$ cat src/rtl/multicycle_control_unit.sv
// Moore control FSM sequencing the multicycle MIPS DataPath: fetch/decode,
// LW/SW/R-type/BEQ/ADDI execution, plus interrupt and illegal-opcode trapping.
module multicycle_control_unit #(
    parameter logic [5:0] OP_RTYPE = 6'b000000,
    parameter logic [5:0] OP_LW    = 6'b100011,
    parameter logic [5:0] OP_SW    = 6'b101011,
    parameter logic [5:0] OP_BEQ   = 6'b000100,
    parameter logic [5:0] OP_ADDI  = 6'b001000
) (
    input  logic       clk,
    input  logic       resetN,
    input  logic [5:0] op,
    input  logic [5:0] funct,
    input  logic       irq,
    output logic [1:0] aluControl,
    output logic       aluSrcA,
    output logic [1:0] aluSrcB,
    output logic       pcSource,
    output logic       pcWrite,
    output logic       isBranch,
    output logic       lorD,
    output logic       memWrite,
    output logic       memToReg,
    output logic       IrWrite,
    output logic       regDst,
    output logic       regWrite,
    output logic       isInterrupted,
    output logic       intAck,
    output logic [3:0] state
);

    typedef enum logic [3:0] {
        S_IDLE      = 4'd0,
        S_FETCH     = 4'd1,
        S_DECODE    = 4'd2,
        S_MEM_ADR   = 4'd3,
        S_MEM_RD    = 4'd4,
        S_MEM_WB    = 4'd5,
        S_MEM_WR    = 4'd6,
        S_R_EXEC    = 4'd7,
        S_R_WB      = 4'd8,
        S_BEQ       = 4'd9,
        S_ADDI_EXEC = 4'd10,
        S_ADDI_WB   = 4'd11,
        S_INTR      = 4'd12
    } state_t;

    typedef struct packed {
        logic [1:0] alu_control;
        logic       alu_src_a;
        logic [1:0] alu_src_b;
        logic       pc_source;
        logic       pc_write;
        logic       is_branch;
        logic       lor_d;
        logic       mem_write;
        logic       mem_to_reg;
        logic       ir_write;
        logic       reg_dst;
        logic       reg_write;
        logic       is_interrupted;
        logic       int_ack;
    } ctrl_t;

    state_t r_state;
    state_t w_next;
    ctrl_t  r_ctrl;
    logic   r_pending;
    logic   r_is_sw;
    logic   w_pend_next;
    logic   w_unused_funct;

    // funct is decoded by the ALU control block, not here
    assign w_unused_funct = ^funct;

    function automatic ctrl_t decode(input state_t s);
        ctrl_t c;
        c = '0;
        case (s)
            S_FETCH: begin
                c.ir_write  = 1'b1;
                c.pc_write  = 1'b1;
                c.alu_src_b = 2'b01;
            end
            S_DECODE:    c.alu_src_b = 2'b11;
            S_MEM_ADR: begin
                c.alu_src_a = 1'b1;
                c.alu_src_b = 2'b10;
            end
            S_MEM_RD:    c.lor_d = 1'b1;
            S_MEM_WB: begin
                c.reg_write  = 1'b1;
                c.mem_to_reg = 1'b1;
            end
            S_MEM_WR: begin
                c.lor_d     = 1'b1;
                c.mem_write = 1'b1;
            end
            S_R_EXEC: begin
                c.alu_src_a   = 1'b1;
                c.alu_control = 2'b10;
            end
            S_R_WB: begin
                c.reg_write = 1'b1;
                c.reg_dst   = 1'b1;
            end
            S_BEQ: begin
                c.alu_src_a   = 1'b1;
                c.alu_control = 2'b01;
                c.is_branch   = 1'b1;
                c.pc_source   = 1'b1;
            end
            S_ADDI_EXEC: begin
                c.alu_src_a = 1'b1;
                c.alu_src_b = 2'b10;
            end
            S_ADDI_WB:   c.reg_write = 1'b1;
            S_INTR: begin
                c.is_interrupted = 1'b1;
                c.pc_write       = 1'b1;
                c.int_ack        = 1'b1;
            end
            default: ;
        endcase
        return c;
    endfunction

    always_comb begin
        w_next = r_state;
        case (r_state)
            S_IDLE:      w_next = S_FETCH;
            S_FETCH:     w_next = S_DECODE;
            S_DECODE: begin
                if (op == OP_LW || op == OP_SW) w_next = S_MEM_ADR;
                else if (op == OP_RTYPE)        w_next = S_R_EXEC;
                else if (op == OP_BEQ)          w_next = S_BEQ;
                else if (op == OP_ADDI)         w_next = S_ADDI_EXEC;
                else                            w_next = S_INTR;
            end
            // LW/SW choice was latched in DECODE; op is not looked at again
            S_MEM_ADR:   w_next = r_is_sw ? S_MEM_WR : S_MEM_RD;
            S_MEM_RD:    w_next = S_MEM_WB;
            S_R_EXEC:    w_next = S_R_WB;
            S_ADDI_EXEC: w_next = S_ADDI_WB;
            S_MEM_WB, S_MEM_WR, S_R_WB, S_BEQ, S_ADDI_WB, S_INTR:
                w_next = r_pending ? S_INTR : S_FETCH;
            default:     w_next = S_IDLE;
        endcase
    end

    assign w_pend_next = irq | (r_pending & (w_next != S_INTR));

    // Outputs are decoded from the next state so they register alongside it
    always_ff @(posedge clk or negedge resetN) begin
        if (!resetN) begin
            r_state   <= S_IDLE;
            r_ctrl    <= '0;
            r_pending <= 1'b0;
            r_is_sw   <= 1'b0;
        end else begin
            r_state   <= w_next;
            r_ctrl    <= decode(w_next);
            r_pending <= w_pend_next;
            if (r_state == S_DECODE) r_is_sw <= (op == OP_SW);
        end
    end

    assign aluControl    = r_ctrl.alu_control;
    assign aluSrcA       = r_ctrl.alu_src_a;
    assign aluSrcB       = r_ctrl.alu_src_b;
    assign pcSource      = r_ctrl.pc_source;
    assign pcWrite       = r_ctrl.pc_write;
    assign isBranch      = r_ctrl.is_branch;
    assign lorD          = r_ctrl.lor_d;
    assign memWrite      = r_ctrl.mem_write;
    assign memToReg      = r_ctrl.mem_to_reg;
    assign IrWrite       = r_ctrl.ir_write;
    assign regDst        = r_ctrl.reg_dst;
    assign regWrite      = r_ctrl.reg_write;
    assign isInterrupted = r_ctrl.is_interrupted;
    assign intAck        = r_ctrl.int_ack;
    assign state         = r_state;

endmodule

$ cat config.mk
export PLATFORM = ihp-sg13g2
export DESIGN_NAME = multicycle_control_unit
export DESIGN_NICKNAME = d
export VERILOG_FILES = /design/src/rtl/multicycle_control_unit.sv
export SDC_FILE = /design/constraint.sdc
export NUM_CORES = 1
export LEC_CHECK = 0
export ABC_CLOCK_PERIOD_IN_PS = 3600
export BUFFER_PORTS_ARGS = -buffer_cell sg13g2_buf_2
export CORE_UTILIZATION = 45
export DETAILED_ROUTE_END_ITERATION = 12
export PLACE_DENSITY = 0.8
export REMOVE_ABC_BUFFERS = 1
export SETUP_SLACK_MARGIN = 0.3
export SYNTH_ARGS = -nofsm -noshare
export SYNTH_HDL_FRONTEND = slang
export SYNTH_SLANG_ARGS = --single-unit
$ cat constraint.sdc
create_clock -name clk -period 3.6 [get_ports clk]
set_clock_uncertainty 0.2 [all_clocks]
set_input_delay 0.36 -clock clk [delete_from_list [all_inputs] [get_ports clk]]
set_output_delay 0.36 -clock clk [all_outputs]
set_load 0.005 [all_outputs]
$ cat ihp-sg13g2_excerpts/config.mk
# From ihp-sg13g2/config.mk (excerpt)
# The design's config.mk overrides what is set with ?=.
export DONT_USE_CELLS += \
sg13g2_lgcp_1 \
sg13g2_sighold \
sg13g2_slgcp_1 \
sg13g2_dfrbp_2
export IO_PLACER_V ?= Metal2
export IO_PLACER_H ?= Metal3
export MIN_ROUTING_LAYER    ?= Metal2
export MAX_ROUTING_LAYER    ?= Metal5
$ cat ihp-sg13g2_excerpts/tech.lef
# From ihp-sg13g2/lef/sg13g2_tech.lef (excerpt)
LAYER Metal2
  TYPE ROUTING ;
  DIRECTION VERTICAL ;
  PITCH 0.48 ;
  WIDTH 0.20 ;
END Metal2
LAYER Metal3
  TYPE ROUTING ;
  DIRECTION HORIZONTAL ;
  PITCH 0.42 ;
  WIDTH 0.20 ;
END Metal3
LAYER Metal4
  TYPE ROUTING ;
  DIRECTION VERTICAL ;
  PITCH 0.48 ;
  WIDTH 0.20 ;
END Metal4
LAYER Metal5
  TYPE ROUTING ;
  DIRECTION HORIZONTAL ;
  PITCH 0.42 ;
  WIDTH 0.20 ;
END Metal5
# From ihp-sg13g2/lef/sg13g2_stdcell.lef (excerpt)
SITE CoreSite
  CLASS CORE ;
  SIZE 0.48 BY 3.78 ;
END CoreSite
$ cat ihp-sg13g2_excerpts/setRC.tcl
# From ihp-sg13g2/setRC.tcl (excerpt)
# kohm/um and pF/um, for estimates until the routed wires are extracted.
set_layer_rc -layer Metal2 -resistance 2.53519E-03 -capacitance 1.69121E-04
set_layer_rc -layer Metal3 -resistance 1.54329E-03 -capacitance 1.82832E-04
set_layer_rc -layer Metal4 -resistance 6.31424E-04 -capacitance 1.66454E-04
set_layer_rc -layer Metal5 -resistance 6.84051E-04 -capacitance 8.57431E-05
set_wire_rc -signal -resistance 2.07259E-03 -capacitance 1.73072E-04
set_wire_rc -clock -resistance 2.48603E-03 -capacitance 1.44812E-04
$ cat ihp-sg13g2_excerpts/cells.lib
/* Parts of the Liberty data used for synthesis and timing (excerpt, values as in the source). It
   holds, for a selection of cell families, the type with the most total area after synthesis. Some
   cells of the worst setup path after synthesis are included. Delay tables are given for some arcs
   of that path, cut to the rows and columns near its slews and loads. Where several tables fit an
   arc's edges, the slowest sets its delay; tables that set no delay on this path are left out.
   Other cells, attributes and tables are omitted. */
/* ihp-sg13g2/lib/sg13g2_stdcell_typ_1p20V_25C.lib */
library (sg13g2_stdcell_typ_1p20V_25C) {
  delay_model : table_lookup;
  capacitive_load_unit (1,pf);
  leakage_power_unit : "1pW";
  time_unit : "1ns";
  voltage_unit : "1V";
  nom_temperature : 25;
  nom_voltage : 1.2;
  operating_conditions (sg13g2_stdcell_typ_1p20V_25C) {
    process : 1;
    temperature : 25;
    voltage : 1.2;
  }
  lu_table_template (TIMING_DELAY_7x7ds1) {
    variable_1 : input_net_transition;
    variable_2 : total_output_net_capacitance;
  }
  cell (sg13g2_a21o_2) {
    area : 14.5152;
    pin (X) {
      direction : "output";
      function : "((A1*A2)+B1)";
      max_capacitance : 0.6;
      timing () {
        related_pin : "A2";
        timing_sense : positive_unate;
        timing_type : combinational;
        when : "!B1";
        cell_rise (TIMING_DELAY_7x7ds1) {
          index_1 ("0.0186, 0.0966, 0.174");
          index_2 ("0.001, 0.0468");
          values ( \
            "0.0900747, 0.167416", \
            "0.124156, 0.202096", \
            "0.149722, 0.229063" \
          );
        }
      }
    }
    pin (A1) {
      direction : "input";
      capacitance : 0.00289873;
    }
    pin (A2) {
      direction : "input";
      capacitance : 0.00289238;
    }
    pin (B1) {
      direction : "input";
      capacitance : 0.00274853;
    }
  }
  cell (sg13g2_and3_2) {
    area : 12.7008;
    pin (X) {
      direction : "output";
      function : "(A*B*C)";
      max_capacitance : 0.6;
      timing () {
        related_pin : "C";
        timing_sense : positive_unate;
        timing_type : combinational;
        cell_rise (TIMING_DELAY_7x7ds1) {
          index_1 ("0.0186, 0.0966");
          index_2 ("0.001, 0.0468");
          values ( \
            "0.125011, 0.213921", \
            "0.155033, 0.24422" \
          );
        }
      }
    }
    pin (A) {
      direction : "input";
      capacitance : 0.00255446;
    }
    pin (B) {
      direction : "input";
      capacitance : 0.00252396;
    }
    pin (C) {
      direction : "input";
      capacitance : 0.00252784;
    }
  }
  cell (sg13g2_dfrbpq_1) {
    area : 48.9888;
    cell_leakage_power : 510.516;
    pin (Q) {
      direction : "output";
      function : "IQ";
      max_capacitance : 0.3;
    }
    pin (CLK) {
      direction : "input";
      capacitance : 0.00276968;
    }
    pin (D) {
      direction : "input";
      capacitance : 0.00141962;
    }
    pin (RESET_B) {
      direction : "input";
      capacitance : 0.00508666;
    }
    ff (IQ,IQN) {
      clear : "RESET_B'";
      clocked_on : "CLK";
      next_state : "D";
    }
  }
  cell (sg13g2_nand2_1) {
    area : 7.2576;
    cell_leakage_power : 81.2456;
    pin (Y) {
      direction : "output";
      function : "!(A*B)";
      max_capacitance : 0.3;
    }
    pin (A) {
      direction : "input";
      capacitance : 0.00288593;
    }
    pin (B) {
      direction : "input";
      capacitance : 0.00297812;
    }
  }
  cell (sg13g2_nand3b_1) {
    area : 12.7008;
    pin (Y) {
      direction : "output";
      function : "!(!A_N*B*C)";
      max_capacitance : 0.3;
      timing () {
        related_pin : "A_N";
        timing_sense : positive_unate;
        timing_type : combinational;
        cell_rise (TIMING_DELAY_7x7ds1) {
          index_1 ("0.0186, 0.0966, 0.174");
          index_2 ("0.001, 0.0234");
          values ( \
            "0.0549079, 0.1195", \
            "0.088347, 0.153572", \
            "0.109583, 0.17525" \
          );
        }
      }
    }
    pin (A_N) {
      direction : "input";
      capacitance : 0.00222256;
    }
    pin (B) {
      direction : "input";
      capacitance : 0.00297309;
    }
    pin (C) {
      direction : "input";
      capacitance : 0.00298984;
    }
  }
  cell (sg13g2_nor2b_1) {
    area : 9.072;
    cell_leakage_power : 130.258;
    pin (Y) {
      direction : "output";
      function : "!(A+!B_N)";
      max_capacitance : 0.3;
    }
    pin (A) {
      direction : "input";
      capacitance : 0.00292348;
    }
    pin (B_N) {
      direction : "input";
      capacitance : 0.00226593;
    }
  }
  cell (sg13g2_nor2b_2) {
    area : 12.7008;
    pin (Y) {
      direction : "output";
      function : "!(A+!B_N)";
      max_capacitance : 0.6;
      timing () {
        related_pin : "B_N";
        timing_sense : positive_unate;
        timing_type : combinational;
        cell_rise (TIMING_DELAY_7x7ds1) {
          index_1 ("0.0186, 0.0966");
          index_2 ("0.001, 0.0468");
          values ( \
            "0.0785573, 0.213982", \
            "0.116584, 0.252127" \
          );
        }
      }
    }
    pin (A) {
      direction : "input";
      capacitance : 0.00567165;
    }
    pin (B_N) {
      direction : "input";
      capacitance : 0.00268047;
    }
  }
  cell (sg13g2_o21ai_1) {
    area : 9.072;
    cell_leakage_power : 126.64;
    pin (Y) {
      direction : "output";
      function : "!((A1+A2)*B1)";
      max_capacitance : 0.3;
      timing () {
        related_pin : "A2";
        timing_sense : negative_unate;
        timing_type : combinational;
        cell_rise (TIMING_DELAY_7x7ds1) {
          index_1 ("0.0186, 0.0966, 0.174, 0.3294");
          index_2 ("0.001, 0.0234");
          values ( \
            "0.0584838, 0.216364", \
            "0.0878974, 0.251992", \
            "0.108542, 0.286795", \
            "0.138326, 0.351492" \
          );
        }
      }
    }
    pin (A1) {
      direction : "input";
      capacitance : 0.00337155;
    }
    pin (A2) {
      direction : "input";
      capacitance : 0.0033406;
    }
    pin (B1) {
      direction : "input";
      capacitance : 0.00320963;
    }
  }
}
# Cells and area after synthesis, for the excerpt's cell types
# cell count area_um2
set synth_cells_by_type {}
lappend synth_cells_by_type {dfrbpq_1 19 930.8}
lappend synth_cells_by_type {o21ai_1 9 81.6}
lappend synth_cells_by_type {nand2_1 10 72.6}
lappend synth_cells_by_type {nor2b_1 7 63.5}
lappend synth_cells_by_type {nand3b_1 2 25.4}
lappend synth_cells_by_type {a21o_2 1 14.5}
lappend synth_cells_by_type {and3_2 1 12.7}
lappend synth_cells_by_type {nor2b_2 1 12.7}
lappend synth_cells_by_type {{types not in the excerpt (21)} 52 520.5}
lappend synth_cells_by_type {total 102 1734.4}

# Cell delays on the worst setup path before layout
# OpenSTA, ideal clock, no wires.
dict set report synth_launch {
  kind {input port to flip-flop}
  port_arrival_ns 0.3600
}
# cell pins edge_in_out input_transition_ns fanout output_load_pF arc_delay_ns t_out_ns
set synth_arcs {}
lappend synth_arcs {and3_2 {C -> X} {rise -> rise} 0.0000 4 0.0129 0.1409 0.5009}
lappend synth_arcs {nor2b_2 {B_N -> Y} {rise -> rise} 0.0525 2 0.0058 0.1092 0.6102}
lappend synth_arcs {nand3b_1 {A_N -> Y} {rise -> rise} 0.0434 2 0.0060 0.0800 0.6902}
lappend synth_arcs {a21o_2 {A2 -> X} {rise -> rise} 0.0504 3 0.0087 0.1170 0.8072}
lappend synth_arcs {nand3_1 {C -> Y} {rise -> fall} 0.0376 5 0.0152 0.1498 0.9570}
lappend synth_arcs {o21ai_1 {A2 -> Y} {fall -> rise} 0.1481 1 0.0014 0.1048 1.0618}
dict set report synth_path_end {
  arrival_ns 1.0618
  required_ns 3.2674
  setup_slack_ns 2.2055
}

==> flow_summary_export.csv <==
group,metric,value,unit
final_layout,syn_to_final_growth,14.75,%
cts,cts_tree,"done",
critical_path,cp_max_fo,8,
placed_design,gp_congestion,0.5440,
power,p_leak,115.6,nW
sta,final-max-slew-violation-count,0,
route,drcViolationCount,0,
logic_synthesis,synth_cells,102,
sta,rsz0062_at_grt,"no",
floorplan,nWellTaps,0,
floorplan,start_util,0.4668,
critical_path,startpoint_type,"flop",
cts,clk_pin_slew,0.06,ns
sta,tightest_slew,0.2550,ns
sta,period_share,0.4345,
placed_design,dpl_cell_area,0.001940,mm^2
sta,max_freq,639.2,MHz
logic_synthesis,ys_types,29,
critical_path,cp.required,3.46,ns
placed_design,place_hpwl,2499,um
logic_synthesis,synth_top_area_cell,"dfrbpq_1",
floorplan,io_pins,35,
final_layout,design_area,0.001990,mm^2
route,ant_nets,0,
power,peakVddDrop,1.342,mV
logic_synthesis,synth_warnings,1,
global_route,grt_usage,0.04879,
global_route,overflow,0,
cts,insertion_delay,0.19,ns
logic_synthesis,synth_most_common_cell,"dfrbpq_1",
run,cap_viol_max_count,0,
sta,fin_tns_setup,0,ns
power,seqPwrFrac,0.555,
worst_hold_path,hp-class,"flop to flop",
route,wl_metal2,1582,um
critical_path,crit_path_end_kind,"flop",
critical_path,cp_data_arrival_time,1.43,ns
logic_synthesis,synth_area_leaders,"dfrbpq_1 (54%), o21ai_1 (4.7%), nand2_1 (4.2%)",
logic_synthesis,synthTopCellsByCount,"dfrbpq_1 (19), nand2_1 (10), o21ai_1 (9)",
route,viasPerCell,6.111,
power,p_int,0.5343,mW
worst_hold_path,hold_path_depth,1,
global_route,grt_max_degree,9,
logic_synthesis,synth_ff_type,"dfrbpq_1",
cts,cts-resized-gates,0,
cts,cts_root_buf,"buf_2",
final_layout,fin_nets,151,
final_layout,multiInputGateArea,689.5,um^2
sta,finalSetupViolCount,0,
logic_synthesis,syn-cell-area,0.001735,mm^2
power,clockPowerShare,0.095,
cts,clock-sinks,19,
sta,drv_fanout,0,
power,p_comb_frac,0.351,
sta,hold_violations,0,
final_layout,layout-drive-gt1-share,0.2815,
cts,htreeDepth,2,
cts,clockBufferDepth,2,
critical_path,crit_type,"flop to flop",
run_status,status,"complete, no violations",
global_route,grt_pass1_vias,824,
power,powerDensity,375.3,mW/mm^2
route,firstDrtPassIters,4,
floorplan,die_x,97.09,um
floorplan,dieArea,0.009426,mm^2
route,wl_metal4,109,um
power,switching_share,0.2847,
floorplan,core_area,0.003716,mm^2
placed_design,port_buffers,28,
route,vias,825,
global_route,grt_pass1_wl,4917,um
floorplan,die_h,97.09,um
sta,fin_crit,1.564,ns
route,first_iter_violations,74,
logic_synthesis,ys_seq_area_frac,0.5367,
logic_synthesis,synth_top_area_frac,0.5367,
route,wl_per_cell,22.75,um
critical_path,r2r.worst_path.cells,7,
logic_synthesis,avgSynthCellArea,17.01,um^2
cts,cts_buffers,5,
global_route,antenna_found_initial,0,
final_layout,register_area,930.8,um^2
route,metal3WireLength,1379,um
cts,cts_setup_buffers,0,
sta,slew_headroom,0.8983,
cts,cts-hold-fix-buffers,0,
floorplan,row_count,16,
route,routed_wl,3071,um
final_layout,diodes,0,
route,top_layer,"Metal4",
final_layout,fillers,224,
logic_synthesis,ys_seq_elements,19,
power,switchingPower,0.2127,mW
-- final timing paths --
path | startpoint | endpoint | slack (ns)
max | state[1]$_DFF_PN0_ | pcWrite$_DFF_PN0_ | 2.04
min | r_is_sw$_DFFE_PN0P_ | memWrite$_DFF_PN0_ | 0.11
max reg2reg | state[1]$_DFF_PN0_ | pcWrite$_DFF_PN0_ | 2.04
min reg2reg | r_is_sw$_DFFE_PN0P_ | memWrite$_DFF_PN0_ | 0.11
max in group asynchronous | resetN | lorD$_DFF_PN0_ | 2.51
min in group asynchronous | resetN | r_is_sw$_DFFE_PN0P_ | 0.21
-- cell type report --
type                            count  area share
Clock buffer                        5     0.02279
Timing Repair Buffer               34      0.1495
Multi-Input combinational cell     72      0.3464
Clock inverter                      1    0.002735
Inverter                            4     0.01094
Sequential cell                    19      0.4676
-- stage by stage --
step	total power [mW]	setup WS (ns)	hold WS (ns)	instances	util
after floorplan	0.5753	2.206	0.06274	95	-
after global placement	0.6729	2.016	0.08370	129	0.5220
after detailed placement	0.6820	2.030	0.08313	129	0.5220
after CTS	0.7517	2.054	0.1159	135	0.5356
after global routing	0.7980	1.897	0.1081	135	0.5356
final	0.7471	2.036	0.1089	135	0.5356
-- registers in the layout, indices dropped and copies added, names as in the netlist --
register	cells
IrWrite	1
aluControl	1
aluSrcA	1
aluSrcB	2
intAck	1
isBranch	1
lorD	1
memToReg	1
memWrite	1
pcWrite	1
r_is_sw	1
r_pending	1
regDst	1
regWrite	1
state	4
-- layer usage --
layer   global-route usage  up-vias
Metal4                   0        0
Metal1                   -      425
Metal3             0.07415       33
Metal5                   0        -
Metal2              0.1281      367
-- cells in the final DEF, fill, tap and decap left out, drive strengths merged --
cell | netlist | routed
inv | 4 | 5
dfrbpq | 19 | 19
a21o | 3 | 3
o21ai | 9 | 9
nand4 | 1 | 1
nor2 | 8 | 8
nand3b | 2 | 2
a22oi | 5 | 5
and4 | 1 | 1
nand2 | 12 | 12
xor2 | 2 | 2
nor2b | 8 | 8
nand2b | 6 | 6
nor3 | 4 | 4
a221oi | 1 | 1
nor4 | 1 | 1
nand3 | 2 | 2
buf | 7 | 39
a21oi | 1 | 1
or2 | 2 | 2
and2 | 2 | 2
and3 | 2 | 2
-- power groups by stage --
| stage | Combinational, mW | Sequential [mW] | Clock, mW |
|---|---|---|---|
| finish | 0.262 | 0.414 | 0.0707 |
| global route | 0.296 | 0.420 | 0.0816 |
| CTS | 0.263 | 0.415 | 0.0737 |
| detailed placement | 0.262 | 0.420 | 0 |
| global placement | 0.255 | 0.418 | 0 |
| floorplan | 0.149 | 0.426 | 0 |
-- cell families after synthesis --
logic type | share of synthesized area
simple gates | 0.2657
buf+inv | 0.06591
flops | 0.5367
xor+xnor | 0.01674
compound gates | 0.1150
-- worst max-delay path, stage by stage (launching register included) --
cell and delay (ns):
dfrbpq_1 0.24, buf_1 0.18, nor2_1 0.12, a21o_1 0.13, a221oi_1 0.25, nand2_2 0.12, nand3_1 0.12, o21ai_1 0.07
Power figures use the tool's default switching activity.
